### src/rtl/food_placer.sv
`default_nettype none
// ============================================================================
// food_placer: maps LFSR samples to a playfield cell, queries occupancy and
// commits the first free cell. Optional macro FOOD_SCAN_EN adds a raster-scan
// fallback after MAX_TRIES hits and drives the full flag.
// Revision: 1.0
// ============================================================================
module food_placer #(
  parameter int GRID_W    = 24,
  parameter int GRID_H    = 24,
  parameter int MAX_TRIES = 8
) (
  input  logic       clk,
  input  logic       reset,
  input  logic [4:0] rand_val,    // LFSR sample; "rand" is a reserved word
  input  logic       place_req,
  output logic       busy,
  output logic       done,
  output logic [4:0] food_x,
  output logic [4:0] food_y,
  output logic       food_valid,
  output logic       full,
  output logic       q_valid,
  output logic [4:0] q_x,
  output logic [4:0] q_y,
  input  logic       q_occ
);

  localparam logic [5:0] c_grid_w6    = 6'(GRID_W);
  localparam logic [5:0] c_grid_h6    = 6'(GRID_H);
  localparam logic [3:0] c_max_tries  = 4'(MAX_TRIES);
`ifdef FOOD_SCAN_EN
  localparam logic [4:0] c_x_last     = 5'(GRID_W - 1);
  localparam logic [4:0] c_y_last     = 5'(GRID_H - 1);
`endif

  typedef enum logic [2:0] {
    IDLE   = 3'd0,
    SX     = 3'd1,
    SY     = 3'd2,
    QUERY  = 3'd3,
    CHECK  = 3'd4,
    COMMIT = 3'd5
`ifdef FOOD_SCAN_EN
    ,
    SCAN_Q = 3'd6,
    SCAN_C = 3'd7
`endif
  } state_t;

  // A single conditional subtract suffices because GRID >= 16 and r <= 31.
  function automatic logic [4:0] map_dim(input logic [4:0] r, input logic [5:0] lim);
    logic [5:0] t;
    t = {1'b0, r};
    if (t >= lim) t = t - lim;
    return t[4:0];
  endfunction

  state_t     state_q, state_d;
  logic [4:0] x_q, x_d, y_q, y_d;
  logic [3:0] tries_q, tries_d;
  logic       busy_q, busy_d, done_q, done_d;
  logic [4:0] food_x_q, food_x_d, food_y_q, food_y_d;
  logic       food_valid_q, food_valid_d;
  logic       q_valid_q, q_valid_d;
  logic [4:0] q_x_q, q_x_d, q_y_q, q_y_d;
`ifdef FOOD_SCAN_EN
  logic       full_q, full_d;
`endif

  always_comb begin
    state_d      = state_q;
    x_d          = x_q;
    y_d          = y_q;
    tries_d      = tries_q;
    busy_d       = busy_q;
    done_d       = 1'b0;
    food_x_d     = food_x_q;
    food_y_d     = food_y_q;
    food_valid_d = food_valid_q;
`ifdef FOOD_SCAN_EN
    full_d       = full_q;
`endif
    case (state_q)
      IDLE: begin
        if (place_req) begin
          state_d      = SX;
          busy_d       = 1'b1;
          food_valid_d = 1'b0;
`ifdef FOOD_SCAN_EN
          full_d       = 1'b0;
`endif
        end
      end
      SX: begin
        x_d     = map_dim(rand_val, c_grid_w6);
        state_d = SY;
      end
      SY: begin
        y_d     = map_dim(rand_val, c_grid_h6);
        state_d = QUERY;
      end
      QUERY: state_d = CHECK;
      CHECK: begin
        if (!q_occ) begin
          state_d = COMMIT;
        end else begin
`ifdef FOOD_SCAN_EN
          tries_d = tries_q + 4'd1;
          if (tries_q + 4'd1 == c_max_tries) begin
            x_d     = 5'd0;
            y_d     = 5'd0;
            state_d = SCAN_Q;
          end else begin
            state_d = SX;
          end
`else
          // Counter only tracks attempts here; saturating avoids wrap noise.
          tries_d = (tries_q == c_max_tries) ? tries_q : tries_q + 4'd1;
          state_d = SX;
`endif
        end
      end
      COMMIT: begin
        food_x_d     = x_q;
        food_y_d     = y_q;
        food_valid_d = 1'b1;
        done_d       = 1'b1;
        busy_d       = 1'b0;
        tries_d      = 4'd0;
        state_d      = IDLE;
      end
`ifdef FOOD_SCAN_EN
      SCAN_Q: state_d = SCAN_C;
      SCAN_C: begin
        if (!q_occ) begin
          state_d = COMMIT;
        end else if (x_q == c_x_last) begin
          if (y_q == c_y_last) begin
            full_d       = 1'b1;
            food_valid_d = 1'b0;
            done_d       = 1'b1;
            busy_d       = 1'b0;
            tries_d      = 4'd0;
            state_d      = IDLE;
          end else begin
            x_d     = 5'd0;
            y_d     = y_q + 5'd1;
            state_d = SCAN_Q;
          end
        end else begin
          x_d     = x_q + 5'd1;
          state_d = SCAN_Q;
        end
      end
`endif
      default: state_d = IDLE;
    endcase

    // Query strobe is registered: it is high for the whole QUERY/SCAN_Q cycle.
`ifdef FOOD_SCAN_EN
    q_valid_d = (state_d == QUERY) || (state_d == SCAN_Q);
`else
    q_valid_d = (state_d == QUERY);
`endif
    q_x_d = q_valid_d ? x_d : q_x_q;
    q_y_d = q_valid_d ? y_d : q_y_q;
  end

  always_ff @(posedge clk or negedge reset) begin
    if (!reset) begin
      state_q      <= IDLE;
      x_q          <= 5'd0;
      y_q          <= 5'd0;
      tries_q      <= 4'd0;
      busy_q       <= 1'b0;
      done_q       <= 1'b0;
      food_x_q     <= 5'd0;
      food_y_q     <= 5'd0;
      food_valid_q <= 1'b0;
      q_valid_q    <= 1'b0;
      q_x_q        <= 5'd0;
      q_y_q        <= 5'd0;
    end else begin
      state_q      <= state_d;
      x_q          <= x_d;
      y_q          <= y_d;
      tries_q      <= tries_d;
      busy_q       <= busy_d;
      done_q       <= done_d;
      food_x_q     <= food_x_d;
      food_y_q     <= food_y_d;
      food_valid_q <= food_valid_d;
      q_valid_q    <= q_valid_d;
      q_x_q        <= q_x_d;
      q_y_q        <= q_y_d;
    end
  end

`ifdef FOOD_SCAN_EN
  always_ff @(posedge clk or negedge reset) begin
    if (!reset) full_q <= 1'b0;
    else        full_q <= full_d;
  end
  assign full = full_q;
`else
  assign full = 1'b0;
`endif

  assign busy       = busy_q;
  assign done       = done_q;
  assign food_x     = food_x_q;
  assign food_y     = food_y_q;
  assign food_valid = food_valid_q;
  assign q_valid    = q_valid_q;
  assign q_x        = q_x_q;
  assign q_y        = q_y_q;

endmodule
`default_nettype wire

### config.mk
export PLATFORM = ihp-sg13g2
export DESIGN_NAME = food_placer
export DESIGN_NICKNAME = d
export VERILOG_FILES = /design/src/rtl/food_placer.sv
export SDC_FILE = /design/constraint.sdc
export NUM_CORES = 1
export LEC_CHECK = 0
export BUFFER_PORTS_ARGS = -buffer_cell sg13g2_buf_2
export CAP_MARGIN = 25
export CORE_AREA = 18 18 97 100
export DETAILED_ROUTE_END_ITERATION = 6
export DIE_AREA = 0 0 115 118
export PLACE_DENSITY_LB_ADDON = 0.25
export SKIP_CTS_REPAIR_TIMING = 1
export SKIP_LAST_GASP = 1
export SLEW_MARGIN = 5
export SYNTH_ARGS = -nofsm -noshare
export SYNTH_HDL_FRONTEND = slang
export SYNTH_SLANG_ARGS = --single-unit
### constraint.sdc
create_clock -name clk -period 0.8 [get_ports clk]
set_input_delay 0.04 -clock clk [delete_from_list [all_inputs] [get_ports clk]]
set_output_delay 0.04 -clock clk [all_outputs]
set_load 0.02 [all_outputs]
==> insert_results.sql, run 1 <==
INSERT INTO impl_metrics (metric_group, metric, value, unit) VALUES
('run_status', 'outcome', 'complete, no violations', ''),
('cells_and_area', 'final_nets', '168', ''),
('sta', 'final.min_clock_period', '0.799', 'ns'),
('synthesis', 'synth_compound_area_frac', '0.0400', ''),
('worst_setup_path', 'start_kind', 'flip-flop', ''),
('synthesis', 'post_synth_xor_area_fraction', '0.00533', ''),
('route', 'drt_first_pass_iters', '4', ''),
('cells_and_area', 'area_of_combinational_cells_with_multiple_inputs', '775', 'um^2'),
('synthesis', 'mappedNetlistArea', '0.00272', 'mm^2'),
('clocking', 'cts_buffers', '9', ''),
('flow_run', 'max_cap_violations', '0', ''),
('synthesis', 'share_of_synthesized_area_spent_on_multiplexers', '0.177', ''),
('synthesis', 'postSynth.topFlopCell', 'sg13g2_dfrbpq_1', ''),
('worst_setup_path', 'end_kind', 'flip-flop', ''),
('synthesis', 'synth_cells', '101', ''),
('die', 'floorplan.core_area', '0.00625', 'mm^2'),
('global_routing', 'globalRouteTotalUtil', '0.0464', ''),
('die', 'dieHeight', '118', 'um'),
('synthesis', 'postSynthNetCount', '110', ''),
('cells_and_area', 'final_cell_count_no_fill', '164', ''),
('route', 'routed_wl', '4370', 'um'),
('global_routing', 'grt_max_degree', '9', ''),
('placed_design', 'hpwlAfterDp', '3190', 'um'),
('placed_design', 'gp_congestion', '0.469', ''),
('sta', 'timing.final.ws_setup', '0.000911', 'ns'),
('clocking', 'worstSkewPairLatency', '0.23', 'ns'),
('worst_setup_path', 'path_cells', 'nand3b_1, buf_2, buf_8, mux2_1', ''),
('die', 'full_die_area', '0.0136', 'mm^2'),
('global_routing', 'grt_first_pass_wirelength', '6540', 'um'),
('placed_design', 'dp.cells', '145', ''),
('pwr', 'power_leakage', '0.202', 'uW'),
('clocking', 'tritoncts', 'built', ''),
('placed_design', 'numPortBuffers', '32', ''),
('sta', 'worst_max_slew_margin_expressed_relative_to_the_limit', '0.913', ''),
('global_routing', 'grt_antenna_before_repair', '0', ''),
('cells_and_area', 'insertedDiodeCount', '0', ''),
('route', 'post_drt_via_cell_ratio', '5.69', ''),
('cells_and_area', 'fill_cells', '354', ''),
('die', 'die_x', '115', 'um'),
('clocking', 'clk_path_buf_depth', '2', ''),
('global_routing', 'vias_in_the_first_global_route', '1057', ''),
('worst_setup_path', 'reg2regPathDepth', '4', ''),
('synthesis', 'synth_top_area_frac', '0.666', ''),
('route', 'detail_route.wl_per_cell', '26.6', 'um'),
('pwr', 'worst_vdd_rail_ir_drop', '0.00654', 'V'),
('min_path', 'worst_hold_path_type', 'in -> reg', ''),
('cells_and_area', 'drive_gt1_frac', '0.390', ''),
('worst_setup_path', 'timing.critical_path.slowest_cell_delay', '0.20', 'ns'),
('worst_setup_path', 'critPathMaxFanout', '8', ''),
('clocking', 'ctsHtreeMaxLevel', '3', ''),
('route', 'postRouteAntennaNets', '0', ''),
('synthesis', 'synth_seq_cells', '37', ''),
('die', 'floorplan.rows', '21', ''),
('die', 'nWellTaps', '0', ''),
('worst_setup_path', 'data_arrival_time_of_the_worst_path', '0.90', 'ns'),
('synthesis', 'seq_area_frac_synth', '0.666', ''),
('synthesis', 'syn-mean-instance-area', '26.9', 'um^2'),
('clocking', 'numClockSinks', '37', ''),
('die', 'io_pins', '34', ''),
('clocking', 'cts_root_buf', 'sg13g2_buf_4', ''),
('pwr', 'pwr_density_cell', '2140', 'mW/mm^2'),
('synthesis', 'post_synth_most_frequent_cells', 'sg13g2_dfrbpq_1 (37), sg13g2_mux2_1 (20), sg13g2_mux2_2 (6)', ''),
('synthesis', 'synth.most_common_cell', 'sg13g2_dfrbpq_1', ''),
('sta', 'count_of_endpoints_failing_hold_in_the_final_timing_report', '0', ''),
('route', 'drcViolationCount', '0', ''),
('synthesis', 'synthesis.yosys.warnings', '1', ''),
('sta', 'fmaxAchievable', '1250', 'MHz'),
('global_routing', 'grt_overflow_total', '0', ''),
('sta', 'setup-violations-final', '0', ''),
('synthesis', 'largest_area_contributor_in_the_netlist', 'sg13g2_dfrbpq_1', ''),
('cells_and_area', 'register_area', '0.00182', 'mm^2');
sequential cells by signal (all words and copies together) (netlist names), 3 cells and up:
signal,count
q_x,5
x_q,5
y_q,5
food_x,5
q_y,5
state_q,3
food_y,5
critical path, delay by kind of cell (launching register included):
kind | cells | cell delay (ns)
flops | 1 | 0.20
mux | 1 | 0.13
buf+inv | 2 | 0.21
simple gates | 1 | 0.13
kinds of logic after synthesis:
family	Yosys count
DFF	37
muxes	26
and+or+nand+nor	15
buffers and inverters	11
AOI/OAI and AO/OA	10
xor gates and xnor gates	1
other	1
cells in the final DEF, fill, tap and decap left out, drive strengths merged, types with 2 or more instances in the layout:
| master | instances |
|---|---|
| inv | 9 |
| o21ai | 4 |
| nand2 | 2 |
| dfrbpq | 37 |
| mux2 | 26 |
| nor4 | 2 |
| a21o | 5 |
| buf | 65 |
| nand2b | 3 |
| nor2 | 4 |
final cells by class:
class / instances / share of cell area
Clock buffer: 13 / 0.0480
Timing Repair Buffer: 52 / 0.155
Inverter: 6 / 0.0104
Tie cell: 1 / 0.00218
Sequential cell: 37 / 0.546
Clock inverter: 3 / 0.00491
Multi-Input combinational cell: 52 / 0.233
metal layers:
| layer | wire length [um] | vias to the layer above | global-route usage |
|---|---|---|---|
| Metal2 | 2290 | 431 | 0.106 |
| Metal3 | 2050 | 6 | 0.0814 |
| Metal4 | 27 | 0 | 0 |
| Metal1 | - | 496 | - |
| Metal5 | 0 | - | 0 |
power by group:
part	total, uW	switching [uW]	internal, uW
Combinational	2160	943	1220
Clock	910	431	479
Sequential	4060	318	3740
through the flow:
step / total power (uW) / hold slack, ns / TNS (ns) / area [um^2]
after floorplan: 5540 / 0.137 / -0.177 / 2720
after global placement: 6130 / 0.243 / -0.0202 / 3080
after detailed placement: 6180 / 0.246 / -0.0572 / 3080
after CTS: 7110 / 0.00274 / -0.264 / 3250
after global routing: 7500 / 0.0000690 / -0.492 / 3330
final: 7140 / 0.0144 / 0 / 3330
worst paths after layout:
check / slack, ns / end / startpoint
setup reg to reg: 0.0009 / food_x[4] / state_q[1]
max in group asynchronous: 0.47 / q_y[3] / reset
hold reg to reg: 0.31 / busy / busy
setup / recovery: 0.0009 / food_x[4] / state_q[1]
min in group asynchronous: 0.04 / state_q[1] / reset
hold / removal: 0.01 / state_q[2] / q_occ
Note: power is estimated with default switching activity, not from simulation.
==> run 2: changes to the inputs <==
clock period = 0.95 ns   (was 0.8 ns; I/O delays follow)
==> run 2 against run 1 <==
Effect of this change:
- critical path depth unchanged
- clock skew decreased by 0.0012 ns
- worst hold slack improved by 0.0082 ns
- critical path type unchanged
- count of clock-buffer cells in the layout decreased by 4
==> insert_results.sql, run 2 (synthesis results as in run 1) <==
INSERT INTO impl_metrics (metric_group, metric, value, unit) VALUES
('cells_and_area', 'area_growth', '16.3', '%'),
('flow_run', 'max_cap_violations', '0', ''),
('global_routing', 'grt_overflow_total', '0', ''),
('sta', 'skew', '0.00432', 'ns'),
('route', 'routed_wl', '4080', 'um'),
('cells_and_area', 'final_nets', '163', ''),
('pwr', 'worst_vdd_rail_ir_drop', '0.0143', 'V'),
('sta', 'setup_total_negative_slack', '0', 'ns'),
('clocking', 'clkSlewWorstSetupHoldPaths', '0.04', 'ns'),
('clocking', 'cts_root_buf', 'sg13g2_buf_4', ''),
('sta', 'unrepaired_setup_endpoints_after_global_routing', 'false', ''),
('route', 'drt_first_pass_iters', '4', ''),
('global_routing', 'grt_first_pass_wirelength', '6290', 'um'),
('pwr', 'pwr_density_cell', '1830', 'mW/mm^2'),
('route', 'wirelength_metal2', '2120', 'um'),
('die', 'io_pins', '34', ''),
('global_routing', 'globalRouteTotalUtil', '0.0449', ''),
('clocking', 'clk_path_buf_depth', '2', ''),
('route', 'routed-via-count', '872', ''),
('worst_setup_path', 'end_kind', 'flip-flop', ''),
('clocking', 'cts_buffers', '9', ''),
('sta', 'drv_fanout', '0', ''),
('min_path', 'worst_hold_path_type', 'in -> reg', ''),
('cells_and_area', 'layout.cell_area.non_filler', '0.00316', 'mm^2'),
('sta', 'layout_worst_path_cycle_share', '0.919', ''),
('die', 'floorplan.core_area', '0.00625', 'mm^2'),
('min_path', 'holdPathStages', '3', ''),
('route', 'metal3RoutedLength', '1900', 'um'),
('die', 'full_die_area', '0.0136', 'mm^2'),
('min_path', 'hold_path_startpoint', 'q_occ', ''),
('clocking', 'tritoncts', 'built', ''),
('cells_and_area', 'drive_gt1_frac', '0.342', ''),
('placed_design', 'detailedPlace.worstSlack', '0.0914', 'ns'),
('worst_setup_path', 'critPathMaxFanout', '7', ''),
('worst_setup_path', 'critical_path.reg2reg.startpoint', 'state_q[1]', ''),
('route', 'drt_iter0_markers', '54', ''),
('run_status', 'outcome', 'complete, no violations', ''),
('sta', 'fmaxAchievable', '1150', 'MHz'),
('route', 'postRouteAntennaNets', '0', ''),
('route', 'drcViolationCount', '0', ''),
('worst_setup_path', 'reg2regPathDepth', '4', ''),
('sta', 'worst_max_slew_margin_expressed_relative_to_the_limit', '0.904', ''),
('sta', 'timing.final.ws_setup', '0.0772', 'ns'),
('placed_design', 'dpl-instance-area', '0.00302', 'mm^2'),
('sta', 'count_of_endpoints_failing_hold_in_the_final_timing_report', '0', ''),
('worst_setup_path', 'start_kind', 'flip-flop', ''),
('route', 'maxUsedRoutingLayer', 'Metal4', ''),
('cells_and_area', 'finish.utilization', '0.506', ''),
('die', 'die_x', '115', 'um'),
('cells_and_area', 'mostFrequentLayoutCells', 'sg13g2_dfrbpq_1 (37), sg13g2_buf_2 (34), sg13g2_mux2_1 (20)', ''),
('sta', 'setup-violations-final', '0', ''),
('placed_design', 'hpwlAfterDp', '3190', 'um'),
('worst_setup_path', 'cp-startpoint', 'state_q[1]', ''),
('clocking', 'ctsHtreeMaxLevel', '3', ''),
('cells_and_area', 'final_common_cell', 'sg13g2_dfrbpq_1', ''),
('global_routing', 'grt_antenna_before_repair', '0', ''),
('pwr', 'power_leakage', '0.210', 'uW'),
('placed_design', 'numPortBuffers', '32', ''),
('global_routing', 'grt_max_degree', '9', ''),
('worst_setup_path', 'required', '1.05', 'ns'),
('die', 'nWellTaps', '0', ''),
('cells_and_area', 'insertedDiodeCount', '0', ''),
('worst_setup_path', 'data_arrival_time_of_the_worst_path', '0.98', 'ns'),
('sta', 'drv_slew', '0', ''),
('global_routing', 'vias_in_the_first_global_route', '970', ''),
('die', 'dieHeight', '118', 'um'),
('worst_setup_path', 'criticalPathCategory', 'reg -> reg', ''),
('sta', 'final.min_clock_period', '0.873', 'ns'),
('sta', 'worst_max_slew_pin_slew', '0.240', 'ns'),
('route', 'detail_route.wl_per_cell', '26.3', 'um'),
('placed_design', 'gp_congestion', '0.461', ''),
('route', 'post_drt_via_cell_ratio', '5.63', ''),
('route', 'metal4WireLength', '52', 'um'),
('die', 'floorplan.rows', '21', ''),
('die', 'initial_utilization', '0.436', ''),
('clocking', 'numClockSinks', '37', ''),
('clocking', 'worstSkewPairLatency', '0.22', 'ns');
run 2: cell count changes in the layout (fill, tap and decap cells not counted), sizes merged:
cell,previous run,this run
buf,65,56
run 2: area by class of cell:
cell class | instances | area, um^2
Timing Repair Buffer | 47 | 410
Multi-Input combinational cell | 52 | 753
Clock inverter | 3 | 16.3
Fill cell | 358 | 3080
Clock buffer | 9 | 131
Sequential cell | 37 | 1810
Inverter | 6 | 34.5
Tie cell | 1 | 7.26
run 2: critical path: stages (launching register included):
cell and delay, ns:
sg13g2_dfrbpq_1 0.25, sg13g2_nand2b_2 0.07, sg13g2_buf_1 0.10, sg13g2_nor4_1 0.21
sg13g2_a21o_1 0.13
run 2: worst paths after layout:
check | end | slack (ns)
worst min register to register | busy | 0.31
max in group asynchronous | food_x[2] | 0.59
worst max register to register | y_q[4] | 0.08
worst min-delay path | state_q[2] | 0.02
min in group asynchronous | x_q[4] | 0.06
worst max-delay path | y_q[4] | 0.08
run 2: layer usage:
| metal | vias up | track usage |
|---|---|---|
| Metal5 | - | 0 |
| Metal1 | 479 | - |
| Metal2 | 389 | 0.108 |
| Metal3 | 4 | 0.0748 |
| Metal4 | 0 | 0 |
run 2: per-stage QoR:
stage	hold slack [ns]	instances	power (uW)
6_report	0.0225	155	5780
4_1_cts	0.0200	155	5840
2_1_floorplan	0.145	101	4660
3_5_place_dp	0.254	143	5150
5_1_grt	0.0127	155	6080
3_3_place_gp	0.249	143	5120
run 2: where the power goes:
part	total [uW]	switching, uW	internal [uW]
clock network	694	338	356
registers	3420	277	3140
logic	1660	738	925
total	5780	1350	4420
